File: src/rtl/sqrt_stream_frontend.sv
// Streaming front end for the iterative square-root core.
// Operands enter through a small FIFO, are launched into the core one at a
// time, and each root (or a forced timeout error) is held on the output
// stream until the downstream side accepts it.
//
// Handshake semantics: a transfer happens on a rising clk edge where valid
// and ready are both 1. in_ready_o depends only on FIFO fullness, and
// out_valid_o, once raised, stays high with stable root/err until out_ready_i
// accepts the result.
module sqrt_stream_frontend #(
  parameter int WIDTH   = 8,
  parameter int DEPTH   = 4,
  parameter int TIMEOUT = 255
) (
  input  logic                       clk,
  input  logic                       rst_n,
  input  logic                       in_valid_i,
  output logic                       in_ready_o,
  input  logic [WIDTH-1:0]           in_data_i,
  output logic                       out_valid_o,
  input  logic                       out_ready_i,
  output logic [WIDTH/2-1:0]         out_root_o,
  output logic                       out_err_o,
  output logic                       core_start_o,
  output logic [WIDTH-1:0]           core_operand_o,
  input  logic                       core_done_i,
  input  logic [WIDTH/2-1:0]         core_root_i,
  output logic                       busy_o,
  output logic [$clog2(DEPTH):0]     count_o
);

  localparam int RW = WIDTH / 2;
  localparam int AW = $clog2(DEPTH);
  localparam int CW = AW + 1;
  localparam int TW = 16;

  typedef enum logic [1:0] {
    IDLE   = 2'd0,
    LAUNCH = 2'd1,
    WAIT   = 2'd2,
    HOLD   = 2'd3
  } state_t;

  state_t            state_q, state_d;
  logic [WIDTH-1:0]  mem_q [DEPTH];
  logic [AW-1:0]     wr_ptr_q, rd_ptr_q;
  logic [CW-1:0]     count_q;
  logic [TW-1:0]     tmo_q;
  logic [WIDTH-1:0]  operand_q;
  logic [RW-1:0]     root_q;
  logic              err_q;
  logic              valid_q;
  logic              full;
  logic              push;
  logic              pop;
  logic              tmo_hit;

  // Ready is purely a function of fullness, so a same-cycle pop never
  // opens a slot for a push while the FIFO is full.
  assign full     = (count_q == CW'(DEPTH));
  assign push     = in_valid_i && !full;
  // The head leaves the FIFO exactly on the IDLE -> LAUNCH transition.
  assign pop      = (state_q == IDLE) && (count_q != '0);
  assign tmo_hit  = (tmo_q == TW'(TIMEOUT - 1));

  assign in_ready_o     = !full;
  assign count_o        = count_q;
  assign busy_o         = (state_q != IDLE);
  assign core_start_o   = (state_q == LAUNCH);
  assign core_operand_o = operand_q;
  assign out_valid_o    = valid_q;
  assign out_root_o     = root_q;
  assign out_err_o      = err_q;

  // FIFO storage: written on push, never reset (contents gated by count).
  always_ff @(posedge clk) begin
    if (push) begin
      mem_q[wr_ptr_q] <= in_data_i;
    end
  end

  // FIFO pointers and occupancy; pointers wrap naturally at DEPTH.
  always_ff @(posedge clk or negedge rst_n) begin
    if (!rst_n) begin
      wr_ptr_q <= '0;
      rd_ptr_q <= '0;
      count_q  <= '0;
    end else begin
      if (push) wr_ptr_q <= wr_ptr_q + AW'(1);
      if (pop)  rd_ptr_q <= rd_ptr_q + AW'(1);
      case ({push, pop})
        2'b10:   count_q <= count_q + CW'(1);
        2'b01:   count_q <= count_q - CW'(1);
        default: count_q <= count_q;
      endcase
    end
  end

  // FSM state register.
  always_ff @(posedge clk or negedge rst_n) begin
    if (!rst_n) begin
      state_q <= IDLE;
    end else begin
      state_q <= state_d;
    end
  end

  // FSM next state: done beats timeout in WAIT; HOLD always returns via IDLE.
  always_comb begin
    state_d = state_q;
    unique case (state_q)
      IDLE:    if (count_q != '0) state_d = LAUNCH;
      LAUNCH:  state_d = WAIT;
      WAIT:    if (core_done_i || tmo_hit) state_d = HOLD;
      HOLD:    if (out_ready_i) state_d = IDLE;
      default: state_d = IDLE;
    endcase
  end

  // Datapath: operand capture, timeout counter, result and output valid.
  always_ff @(posedge clk or negedge rst_n) begin
    if (!rst_n) begin
      operand_q <= '0;
      tmo_q     <= '0;
      root_q    <= '0;
      err_q     <= 1'b0;
      valid_q   <= 1'b0;
    end else begin
      if (pop) begin
        operand_q <= mem_q[rd_ptr_q];
      end
      unique case (state_q)
        LAUNCH: tmo_q <= '0;
        WAIT: begin
          tmo_q <= tmo_q + TW'(1);
          if (core_done_i) begin
            root_q  <= core_root_i;
            err_q   <= 1'b0;
            valid_q <= 1'b1;
          end else if (tmo_hit) begin
            root_q  <= '0;
            err_q   <= 1'b1;
            valid_q <= 1'b1;
          end
        end
        HOLD: begin
          if (out_ready_i) valid_q <= 1'b0;
        end
        default: ;
      endcase
    end
  end

endmodule

File: config.mk
export PLATFORM = asap7
export DESIGN_NAME = sqrt_stream_frontend
export DESIGN_NICKNAME = d
export VERILOG_FILES = /design/src/rtl/sqrt_stream_frontend.sv
export SDC_FILE = /design/constraint.sdc
export NUM_CORES = 1
export LEC_CHECK = 0
export BUFFER_PORTS_ARGS = -buffer_cell BUFx2_ASAP7_75t_R
export CAP_MARGIN = 40
export CORE_MARGIN = 1.2
export CORE_UTILIZATION = 51
export CORNER = TC
export CTS_CLUSTER_DIAMETER = 8
export CTS_CLUSTER_SIZE = 12
export DETAILED_ROUTE_END_ITERATION = 12
export PLACE_DENSITY = 0.72
export RECOVER_POWER = 50
export SETUP_SLACK_MARGIN = 5.0
export SLEW_MARGIN = 10
export SYNTH_ARGS = -nofsm -noshare
export SYNTH_HDL_FRONTEND = slang
export SYNTH_SLANG_ARGS = --single-unit
File: constraint.sdc
# times in ps, capacitances in fF
create_clock -name clk -period 370 [get_ports clk]
set_clock_uncertainty 15 [all_clocks]
set_input_delay 18.5 -clock clk [delete_from_list [all_inputs] [get_ports clk]]
set_output_delay 18.5 -clock clk [all_outputs]
set_load 1 [all_outputs]
==> Implementation_results.wiki, run 1 <==
{| class="wikitable"
! Metric !! Value
|-
| Wire length of the first global-routing pass || 1390 µm
|-
| Slew Limit Fails || 0
|-
| Setup repair after global routing missed its margin || no
|-
| Share of total power in the clock network || 12.6%
|-
| Pin slew with the least headroom to its limit || 166 ps
|-
| Aggregate global routing overflow || 0
|-
| Yosys warns || 1
|-
| Dominant delay contributor by cell family on the critical path || simple AND/OR/NAND/NOR gates
|-
| Vias in the first global route || 3255
|-
| Clock slew at the register clock pins of the worst setup and hold paths || 36 ps
|-
| Critical path's largest stage delay || 83 ps
|-
| Highest-count cells in the layout ignoring fill and taps || 103 x BUFx2_ASAP7_75t_R, 60 x INVx1_ASAP7_75t_R, 55 x AO21x1_ASAP7_75t_R
|-
| GP Congestion || 0.556
|-
| Total of cells resized after clock tree synthesis || 0
|-
| Required time reported for the critical path endpoint || 412 ps
|-
| Power spent charging and discharging nets || 365 µW
|-
| Dominant cell type by count on the critical path || OR5x1_ASAP7_75t_R
|-
| Part of the Yosys area used for sequential elements || 49.8%
|-
| Post-Syn Instances || 357
|-
| Net total in the final layout || 504
|-
| Most common cell after layout, fill and taps aside || BUFx2_ASAP7_75t_R
|-
| Post-synthesis register bit count || 71
|-
| Number of endpoints with negative hold slack in the final report || 0
|-
| Largest net degree at the start of global routing || 40
|-
| Number of sinks on the clock net || 71
|-
| Routed wire length || 807 µm
|-
| Worst Setup Path Type || reg -> reg
|-
| Max VDD drop || 4.21 mV
|-
| Area taken by multi-input logic gates || 20.5 µm²
|-
| Data arrival time of the worst path || 380 ps
|-
| Die boundary width || 12.1 µm
|-
| Port buffer count || 36
|-
| Outcome || finished clean
|-
| Cell at the slowest stage of the critical path || DFFASRHQNx1_ASAP7_75t_R
|-
| Distinct cells, synth || 26
|-
| Initial core utilization || 53.0%
|-
| Standard-cell rows || 35
|-
| CORE AREA || 91.3 µm²
|-
| All-Layer GR Usage || 6.91%
|-
| Number of buffers inserted during clock tree synthesis || 9
|-
| Worst Setup Start Kind || flip-flop
|-
| Cell types occupying the most area after synthesis || DFFASRHQNx1_ASAP7_75t_R 31%, DFFHQNx1_ASAP7_75t_R 19%, AO21x1_ASAP7_75t_R 9.9%
|-
| Iteration count of the initial detailed-routing pass || 4
|-
| Clock latency on the worst-skew pair || 64 ps
|-
| Total via count after detailed routing || 3368
|-
| Number of buffers on the longest clock path || 2
|-
| Number of buffers added for setup after CTS || 0
|-
| ANT cells || 0
|-
| Clock tree from TritonCTS || done
|-
| Share of layout cells above drive strength 1 || 32.7%
|-
| Relative max-transition margin || 48.2%
|-
| Layout overhead on the synthesized area || 22.9%
|-
| Comb pwr share || 44.5%
|-
| Max-capacitance violation count || 0
|-
| FFs w/ async S/R, synth || 54.9%
|-
| F_max || 2960 MHz
|-
| Final setup TNS || 0 ps
|-
| Post-synthesis area per instance || 0.136 µm²
|-
| Sum of buffers and inverters on the critical path || 0
|-
| Remaining number of nets flagged by the antenna check after routing || 0
|-
| Filler cells || 536
|-
| Pwr Density || 17500 nW/µm²
|-
| Power after layout || 1040 µW
|-
| Die area || 147 µm²
|-
| Vias/cell || 5.99
|-
| Area share of the largest cell type after synthesis || 30.6%
|-
| Post-synth top area cell || DFFASRHQNx1_ASAP7_75t_R
|-
| Ys flop type || DFFASRHQNx1_ASAP7_75t_R
|-
| Number of top-level design ports || 37
|-
| Netlist Area Pre-Place || 48.4 µm²
|-
| Largest fanout of any net on the critical path || 6
|-
| Nature of the critical path endpoint || flip-flop
|-
| Share of total power consumed by net switching || 35.1%
|-
| Root buffer cell || BUFx2_ASAP7_75t_R
|-
| Hpwl dp || 556 µm
|-
| Internal portion of total power || 677 µW
|-
| Critical path, cell by cell || OR4x1, OR5x1, OR5x1, OA211x2, AO21x2
|-
| Die Height || 12.1 µm
|-
| Violation count after the first detailed-route iteration || 83
|-
| Type of the tightest min-delay check || in -> reg
|-
| Setup-failing EPs final || 0
|-
| DRC Markers || 0
|-
| Static leakage || 0.0423 µW
|-
| Drt wl/cell || 1.44 µm
|-
| CTS H-tree lvls || 3
|-
| Period Utilization, post-route || 91.2%
|-
| Register Area || 24.1 µm²
|-
| Post-layout min period || 337 ps
|-
| Sequential share of power || 42.9%
|}
repair_timing:
action | CTS | global route
endpoints found under the setup margin | 0 | 0
endpoints found under the hold margin | 83 | 1
hold buffers | 54 | 1
synthesized netlist by cell type (5+ instances only):
master / count
DFFHQNx1_ASAP7_75t_R: 32
XNOR2x2_ASAP7_75t_R: 7
OR3x1_ASAP7_75t_R: 5
AOI21x1_ASAP7_75t_R: 8
INVx1_ASAP7_75t_R: 60
NAND2x1_ASAP7_75t_R: 15
NOR2x1_ASAP7_75t_R: 42
AND3x1_ASAP7_75t_R: 16
BUFx2_ASAP7_75t_R: 14
AND2x2_ASAP7_75t_R: 10
OA211x2_ASAP7_75t_R: 20
DFFASRHQNx1_ASAP7_75t_R: 39
OA21x2_ASAP7_75t_R: 7
AO21x1_ASAP7_75t_R: 55
final timing paths:
check / start / cells past startpoint / endpoint / slack, ps
setup / recovery: tmo_q[2] / 5 / tmo_q[15] / 33
hold / removal: in_valid_i / 4 / wr_ptr_q[0] / 4
setup reg to reg: tmo_q[2] / 5 / tmo_q[15] / 33
hold reg to reg: core_operand_o[3] / 1 / core_operand_o[3] / 41
max in group asynchronous: rst_n / 4 / tmo_q[3] / 287
min in group asynchronous: rst_n / 4 / count_o[2] / 14
worst reg2reg max path, stage by stage, from the launching register on:
cell and delay (ps):
DFFASRHQNx1_ASAP7_75t_R 83, OR4x1_ASAP7_75t_R 54, OR5x1_ASAP7_75t_R 58, OR5x1_ASAP7_75t_R 60, OA211x2_ASAP7_75t_R 38, AO21x2_ASAP7_75t_R 26
logic make-up after synthesis:
family | after synthesis | synth area share (%)
other | 1 | 0.0904
buffers and inverters | 75 | 7.72
AOI/OAI and AO/OA | 100 | 20.7
xor gates and xnor gates | 7 | 2.32
DFF | 71 | 49.8
and+or+nand+nor | 103 | 19.3
registers in the layout, indices dropped and copies added, names as in the netlist:
name            flops
mem_q              32
tmo_q              16
core_operand_o      8
out_root_o          4
count_o             3
rd_ptr_q            2
state_q             2
wr_ptr_q            2
out_err_o           1
out_valid_o         1
stage by stage:
step | worst slack, ps | instance area, µm² | hold WS [ps] | std cells | util [%]
global route | 24.2 | 59.5 | 0.708 | 562 | 65.1
floorplan | 33.4 | 50.0 | -17.7 | 395 | -
finish | 32.5 | 59.5 | 4.30 | 562 | 65.1
CTS | 34.4 | 59.4 | 1.18 | 561 | 65.0
global placement | 43.3 | 54.0 | 30.6 | 491 | 59.2
detailed placement | 39.9 | 54.0 | 31.5 | 491 | 59.2
final cells by class:
| cell class | instances | share of cell area, % |
|---|---|---|
| timing repair buffer | 96 | 11.9 |
| clock buffer | 14 | 2.11 |
| sequential | 71 | 40.6 |
| multi-input combinational | 210 | 34.5 |
| inverter | 60 | 4.41 |
| tie | 39 | 2.87 |
| tap | 70 | 3.43 |
| clock inverter | 2 | 0.270 |
power by group through the flow:
stage	registers, µW	clock network [µW]	logic (µW)
4_1_cts	447	134	465
3_3_place_gp	455	0	425
2_1_floorplan	442	0	376
3_5_place_dp	456	0	431
6_report	447	131	464
5_1_grt	455	141	490
layer usage:
metal / wire length (µm) / up-vias / global-route usage (%)
M2: 328 / 1807 / 15.1
M3: 406 / 134 / 14.5
M5: 24 / 0 / 2.26
M7: 0 / - / 0
M4: 47 / 30 / 1.79
M1: - / 1397 / -
M6: 0 / 0 / 0
Power figures use the tool's default switching activity.
==> run 2, diff against run 1 <==
- PLACE_DENSITY: 0.72 -> unset
- PLACE_DENSITY_LB_ADDON: unset -> 0.12
==> Implementation_results.wiki, run 2 (synthesized netlist as in run 1, its figures left out) <==
{| class="wikitable"
! Metric !! Value
|-
| GP Congestion || 0.550 (was 0.556)
|-
| Highest-count cells in the layout ignoring fill and taps || 103 x BUFx2_ASAP7_75t_R, 60 x INVx1_ASAP7_75t_R, 55 x AO21x1_ASAP7_75t_R (unchanged)
|-
| Worst R2R Start || tmo_q[2] (unchanged)
|-
| DRC Markers || 0 (unchanged)
|-
| ANT cells || 0 (unchanged)
|-
| Setup repair after global routing missed its margin || no (unchanged)
|-
| Sum of buffers and inverters on the critical path || 0 (unchanged)
|-
| Finished Layout Cells || 563 (was 562)
|-
| Setup-failing EPs final || 0 (unchanged)
|-
| Routed wire length || 822 µm (was 807 µm)
|-
| Port buffer count || 36 (unchanged)
|-
| Required time reported for the critical path endpoint || 414 ps (was 412 ps)
|-
| Share of total power consumed by net switching || 33.9% (was 35.1%)
|-
| CTS H-tree lvls || 3 (unchanged)
|-
| Aggregate global routing overflow || 0 (unchanged)
|-
| Internal portion of total power || 720 µW (was 677 µW)
|-
| Largest register by flop count || mem_q (unchanged)
|-
| Max VDD drop || 4.78 mV (was 4.21 mV)
|-
| Die boundary width || 12.1 µm (unchanged)
|-
| Number of sinks on the clock net || 71 (unchanged)
|-
| Share of layout cells above drive strength 1 || 32.9% (was 32.7%)
|-
| Hpwl dp || 550 µm (was 556 µm)
|-
| Number of buffers on the longest clock path || 2 (unchanged)
|-
| Layout Cell Area excl Fill || 60.2 µm² (was 59.5 µm²)
|-
| Total via count after detailed routing || 3374 (was 3368)
|-
| Post-layout min period || 336 ps (was 337 ps)
|-
| Relative max-transition margin || 44.8% (was 48.2%)
|-
| Number of top-level design ports || 37 (unchanged)
|-
| F_max || 2970 MHz (was 2960 MHz)
|-
| Layout overhead on the synthesized area || 24.4% (was 22.9%)
|-
| Number of flip-flops in the largest register || 32 (unchanged)
|-
| Type of the tightest min-delay check || in -> reg (unchanged)
|-
| Period Utilization, post-route || 90.9% (was 91.2%)
|-
| Sequential share of power || 41.2% (was 42.9%)
|-
| Number of buffers added for setup after CTS || 0 (unchanged)
|-
| Pwr Density || 18100 nW/µm² (was 17500 nW/µm²)
|-
| Remaining number of nets flagged by the antenna check after routing || 0 (unchanged)
|-
| Iteration count of the initial detailed-routing pass || 2 (was 4)
|-
| Worst setup startpoint || tmo_q[2] (unchanged)
|-
| Slew Limit Fails || 0 (unchanged)
|-
| Destination of the critical timing path || tmo_q[15] (unchanged)
|-
| Instance area after placement || 54.1 µm² (was 54.0 µm²)
|-
| Net total in the final layout || 506 (was 504)
|-
| Total of cells resized after clock tree synthesis || 0 (unchanged)
|-
| Dominant delay contributor by cell family on the critical path || simple AND/OR/NAND/NOR gates (unchanged)
|-
| Largest fanout of any net on the critical path || 6 (unchanged)
|-
| Initial core utilization || 53.0% (unchanged)
|-
| Count of cell instances traversed by the critical path || 5 (unchanged)
|-
| Largest net degree at the start of global routing || 40 (unchanged)
|-
| Comb pwr share || 42.8% (was 44.5%)
|-
| Wire length of the first global-routing pass || 1390 µm (about the same)
|-
| Violation count after the first detailed-route iteration || 82 (was 83)
|-
| Most common cell after layout, fill and taps aside || BUFx2_ASAP7_75t_R (unchanged)
|-
| Clock latency on the worst-skew pair || 63 ps (was 64 ps)
|-
| Cell at the slowest stage of the critical path || DFFASRHQNx1_ASAP7_75t_R (unchanged)
|-
| Worst Setup Start Kind || flip-flop (unchanged)
|-
| Number of buffers inserted during clock tree synthesis || 9 (unchanged)
|-
| Die area || 147 µm² (unchanged)
|-
| Static leakage || 0.0436 µW (was 0.0423 µW)
|-
| Nature of the critical path endpoint || flip-flop (unchanged)
|-
| Clock slew at the register clock pins of the worst setup and hold paths || 36 ps (about the same)
|-
| Standard-cell rows || 35 (unchanged)
|-
| Critical path's largest stage delay || 82 ps (was 83 ps)
|-
| Vias in the first global route || 3232 (was 3255)
|-
| Worst slack on hold paths || 6.77 ps (was 4.30 ps)
|-
| Worst r2r path cells || 5 (unchanged)
|-
| RR Endpoint || tmo_q[15] (unchanged)
|-
| All-Layer GR Usage || 7.03% (was 6.91%)
|-
| CORE AREA || 91.3 µm² (unchanged)
|-
| DP Cell Count || 491 (unchanged)
|-
| Register-to-Register Setup Slack || 34 ps (was 33 ps)
|-
| Critical path, cell by cell || OR4x1, OR5x1, OR5x1, OA211x2, AO21x2 (unchanged)
|-
| Data arrival time of the worst path || 380 ps (about the same)
|-
| Outcome || finished clean (unchanged)
|-
| Die Height || 12.1 µm (unchanged)
|-
| Final setup TNS || 0 ps (unchanged)
|-
| Pin slew with the least headroom to its limit || 177 ps (was 166 ps)
|-
| # hold bufs at CTS || 55 (was 54)
|-
| Dominant cell type by count on the critical path || OR5x1_ASAP7_75t_R (unchanged)
|-
| Number of endpoints with negative hold slack in the final report || 0 (unchanged)
|-
| Root buffer cell || BUFx2_ASAP7_75t_R (unchanged)
|-
| Worst Setup Path Type || reg -> reg (unchanged)
|-
| Power spent charging and discharging nets || 368 µW (was 365 µW)
|-
| Vias/cell || 5.99 (about the same)
|-
| Max-capacitance violation count || 0 (unchanged)
|-
| Clock tree from TritonCTS || done (unchanged)
|-
| Share of total power in the clock network || 15.9% (was 12.6%)
|-
| Drt wl/cell || 1.46 µm (was 1.44 µm)
|}
-- run 2: cell types whose count changed in the layout (fill, tap and decap cells not counted), sizes merged --
cell | previous run | this run
INV | 62 | 60
BUF | 110 | 113
-- run 2: per-stage QoR --
step	worst slack [ps]	power (µW)	util [%]
after floorplan	33.4	818	-
after detailed placement	38.9	888	59.2
after global placement	43.1	884	59.2
after global routing	26.4	1130	65.9
after CTS	34.2	1090	65.7
final	33.7	1090	65.9
-- run 2: worst min path at each step --
stage	slack, ps	depth (start not counted)	end	from
5_1_grt	3	5	out_root_o[0]	core_root_i[0]
4_1_cts	2	5	out_valid_o	out_ready_i
2_1_floorplan	-18	0	core_operand_o[0]	rst_n
6_report	7	5	out_root_o[0]	core_root_i[0]
3_5_place_dp	31	2	out_root_o[0]	core_root_i[0]
3_3_place_gp	30	2	out_root_o[0]	core_root_i[0]
-- run 2: worst min-delay path, cell delays in order --
cell,delay (ps)
BUFx2_ASAP7_75t_R,15
BUFx2_ASAP7_75t_R,17
BUFx2_ASAP7_75t_R,17
AO32x1_ASAP7_75t_R,21
BUFx2_ASAP7_75t_R,17
-- run 2: final cells by class --
type                       instances  area [µm²]
fill                             485        31.1
clock buffer                      15        1.95
sequential                        71        24.1
multi-input combinational        210        20.5
tie                               39        1.71
tap                               70        2.04
timing repair buffer              98        7.28
inverter                          60        2.62
-- run 2: routing by layer --
| layer | track usage, % | up-vias | wire length (µm) |
|---|---|---|---|
| M2 | 15.4 | 1817 | 320 |
| M7 | 0 | - | 0 |
| M3 | 14.4 | 119 | 426 |
| M1 | - | 1400 | - |
| M4 | 1.69 | 38 | 41 |
| M6 | 0 | 0 | 0 |
| M5 | 2.87 | 0 | 34 |
-- run 2: power groups by stage --
stage	registers [µW]	clock network [µW]	logic, µW
after floorplan	442	0	376
after CTS	449	174	467
final	449	174	466
after global routing	456	181	494
after global placement	457	0	427
after detailed placement	458	0	430
==> run 3, diff against run 2 <==
==> constraint.sdc (replaced) <==
# times in ps, capacitances in fF
create_clock -name clk -period 370 [get_ports clk]
set_clock_uncertainty 15 [all_clocks]
set_input_delay 0 -clock clk [delete_from_list [all_inputs] [get_ports clk]]
set_output_delay 0 -clock clk [all_outputs]
set_load 5 [all_outputs]
==> Implementation_results.wiki, run 3 (synthesized netlist as in run 1, its figures left out) <==
{| class="wikitable"
! Metric !! Value
|-
| Number of buffers on the longest clock path || 2 (unchanged)
|-
| Net total in the final layout || 527 (was 506)
|-
| Number of top-level design ports || 37 (unchanged)
|-
| Worst setup startpoint || tmo_q[2] (unchanged)
|-
| Internal portion of total power || 730 µW (was 720 µW)
|-
| RR Endpoint || tmo_q[15] (unchanged)
|-
| Max-capacitance violation count || 0 (unchanged)
|-
| GP Congestion || 0.550 (unchanged)
|-
| Root buffer cell || BUFx2_ASAP7_75t_R (unchanged)
|-
| Relative max-transition margin || 45.4% (was 44.8%)
|-
| Vias in the first global route || 3386 (was 3232)
|-
| Power after layout || 1150 µW (was 1090 µW)
|-
| Drt wl/cell || 1.47 µm (was 1.46 µm)
|-
| Pin slew with the least headroom to its limit || 175 ps (was 177 ps)
|-
| Hpwl dp || 550 µm (unchanged)
|-
| Destination of the critical timing path || tmo_q[15] (unchanged)
|-
| Number of buffers inserted during clock tree synthesis || 9 (unchanged)
|-
| Worst Setup Path Type || reg -> reg (unchanged)
|-
| Worst Setup Start Kind || flip-flop (unchanged)
|-
| Iteration count of the initial detailed-routing pass || 2 (unchanged)
|-
| Number of flip-flops in the largest register || 32 (unchanged)
|-
| Sum of buffers and inverters on the critical path || 0 (unchanged)
|-
| CORE AREA || 91.3 µm² (unchanged)
|-
| Wire length of the first global-routing pass || 1460 µm (was 1390 µm)
|-
| Initial core utilization || 53.0% (unchanged)
|-
| Layout Cell Area excl Fill || 61.7 µm² (was 60.2 µm²)
|-
| DRC Markers || 0 (unchanged)
|-
| Die Height || 12.1 µm (unchanged)
|-
| Share of total power in the clock network || 15.1% (was 15.9%)
|-
| Post-layout min period || 338 ps (was 336 ps)
|-
| Final setup TNS || 0 ps (unchanged)
|-
| Setup repair after global routing missed its margin || no (unchanged)
|-
| Sequential share of power || 39.1% (was 41.2%)
|-
| Largest fanout of any net on the critical path || 6 (unchanged)
|-
| F_max || 2960 MHz (was 2970 MHz)
|-
| Critical path, cell by cell || OR4x1, OR5x1, OR5x1, OA211x2, AO21x2 (unchanged)
|-
| ANT cells || 0 (unchanged)
|-
| Static leakage || 0.0451 µW (was 0.0436 µW)
|-
| Number of endpoints with negative hold slack in the final report || 0 (unchanged)
|-
| Clock tree from TritonCTS || done (unchanged)
|-
| # hold bufs at CTS || 77 (was 55)
|-
| Largest register by flop count || mem_q (unchanged)
|-
| Vias/cell || 5.94 (was 5.99)
|-
| Most common cell after layout, fill and taps aside || BUFx2_ASAP7_75t_R (unchanged)
|-
| Number of buffers added for setup after CTS || 0 (unchanged)
|-
| Layout overhead on the synthesized area || 27.6% (was 24.4%)
|-
| CTS H-tree lvls || 3 (unchanged)
|-
| Setup-failing EPs final || 0 (unchanged)
|-
| Pwr Density || 18600 nW/µm² (was 18100 nW/µm²)
|-
| Comb pwr share || 45.9% (was 42.8%)
|-
| Largest net degree at the start of global routing || 40 (unchanged)
|-
| Max VDD drop || 5.54 mV (was 4.78 mV)
|-
| Power spent charging and discharging nets || 419 µW (was 368 µW)
|-
| Outcome || finished clean (unchanged)
|-
| Die area || 147 µm² (unchanged)
|-
| Instance area after placement || 54.1 µm² (unchanged)
|-
| Routed wire length || 859 µm (was 822 µm)
|-
| Type of the tightest min-delay check || in -> reg (unchanged)
|-
| Cell at the slowest stage of the critical path || DFFASRHQNx1_ASAP7_75t_R (unchanged)
|-
| Dominant delay contributor by cell family on the critical path || simple AND/OR/NAND/NOR gates (unchanged)
|-
| Clock slew at the register clock pins of the worst setup and hold paths || 36 ps (about the same)
|-
| Remaining number of nets flagged by the antenna check after routing || 0 (unchanged)
|-
| Aggregate global routing overflow || 0 (unchanged)
|-
| Standard-cell rows || 35 (unchanged)
|-
| Required time reported for the critical path endpoint || 414 ps (about the same)
|-
| Share of total power consumed by net switching || 36.5% (was 33.9%)
|-
| Register-to-Register Setup Slack || 32 ps (was 34 ps)
|-
| Total via count after detailed routing || 3470 (was 3374)
|-
| Critical path's largest stage delay || 82 ps (about the same)
|-
| Highest-count cells in the layout ignoring fill and taps || 124 x BUFx2_ASAP7_75t_R, 60 x INVx1_ASAP7_75t_R, 55 x AO21x1_ASAP7_75t_R (was 103 x BUFx2_ASAP7_75t_R, 60 x INVx1_ASAP7_75t_R, 55 x AO21x1_ASAP7_75t_R)
|-
| Slew Limit Fails || 0 (unchanged)
|-
| Clock latency on the worst-skew pair || 63 ps (about the same)
|-
| Violation count after the first detailed-route iteration || 81 (was 82)
|-
| Worst R2R Start || tmo_q[2] (unchanged)
|-
| Number of sinks on the clock net || 71 (unchanged)
|-
| Die boundary width || 12.1 µm (unchanged)
|-
| Data arrival time of the worst path || 382 ps (was 380 ps)
|-
| Count of cell instances traversed by the critical path || 5 (unchanged)
|-
| All-Layer GR Usage || 7.36% (was 7.03%)
|-
| Worst slack on hold paths || 9.20 ps (was 6.77 ps)
|-
| Worst r2r path cells || 5 (unchanged)
|-
| Period Utilization, post-route || 91.3% (was 90.9%)
|-
| Share of layout cells above drive strength 1 || 35.6% (was 32.9%)
|-
| Nature of the critical path endpoint || flip-flop (unchanged)
|-
| Filler cells || 478 (was 485)
|-
| Dominant cell type by count on the critical path || OR5x1_ASAP7_75t_R (unchanged)
|-
| Total of cells resized after clock tree synthesis || 0 (unchanged)
|-
| Port buffer count || 36 (unchanged)
|}
[run 3: cell type report]
type | count | area [µm²] | share of cell area, %
tie cells | 39 | 1.71 | 2.76
flip-flops and latches | 71 | 24.1 | 39.1
inverters | 60 | 2.62 | 4.25
repair buffers | 119 | 8.81 | 14.3
clock buffers | 15 | 1.95 | 3.16
well taps | 70 | 2.04 | 3.31
multi-input cells | 210 | 20.5 | 33.2
[run 3: worst min-delay path: cells and delay by family]
kind,cells,cell delay [ps]
buf+inv,5,86
compound gates,1,21
[run 3: power by group through the flow]
stage                     logic [µW]  registers, µW  clock network, µW
after floorplan                  422            442                  0
after global placement           473            457                  0
after detailed placement         477            458                  0
after CTS                        526            449                174
after global routing             555            457                180
final                            527            449                173
[run 3: how the worst min path moves through the flow]
stage / start / to / slack, ps / cells past startpoint
2_1_floorplan: rst_n / core_operand_o[0] / -36 / 0
5_1_grt: in_data_i[6] / mem_q[0][6] / 5 / 6
3_3_place_gp: core_root_i[0] / out_root_o[0] / 12 / 2
4_1_cts: in_valid_i / wr_ptr_q[0] / 0.6 / 5
6_report: in_data_i[4] / mem_q[3][4] / 9 / 6
3_5_place_dp: core_root_i[0] / out_root_o[0] / 12 / 2
[run 3: routing by layer]
layer / share of wire (%) / vias to the layer above / GRT usage (%) / wire (µm)
M7: 0 / - / 0 / 0
M6: 0 / 0 / 0 / 0
M5: 4.5 / 2 / 2.98 / 39
M4: 4.8 / 40 / 1.58 / 41
M3: 51 / 134 / 15.4 / 442
M2: 39 / 1852 / 15.9 / 336
M1: - / 1442 / - / -
[run 3: stage by stage]
stage / util [%] / cells / worst slack (ps)
global route: 67.6 / 584 / 26.4
global placement: 59.2 / 491 / 43.1
detailed placement: 59.2 / 491 / 38.9
floorplan: - / 395 / 33.4
CTS: 67.5 / 583 / 34.2
finish: 67.6 / 584 / 32.3
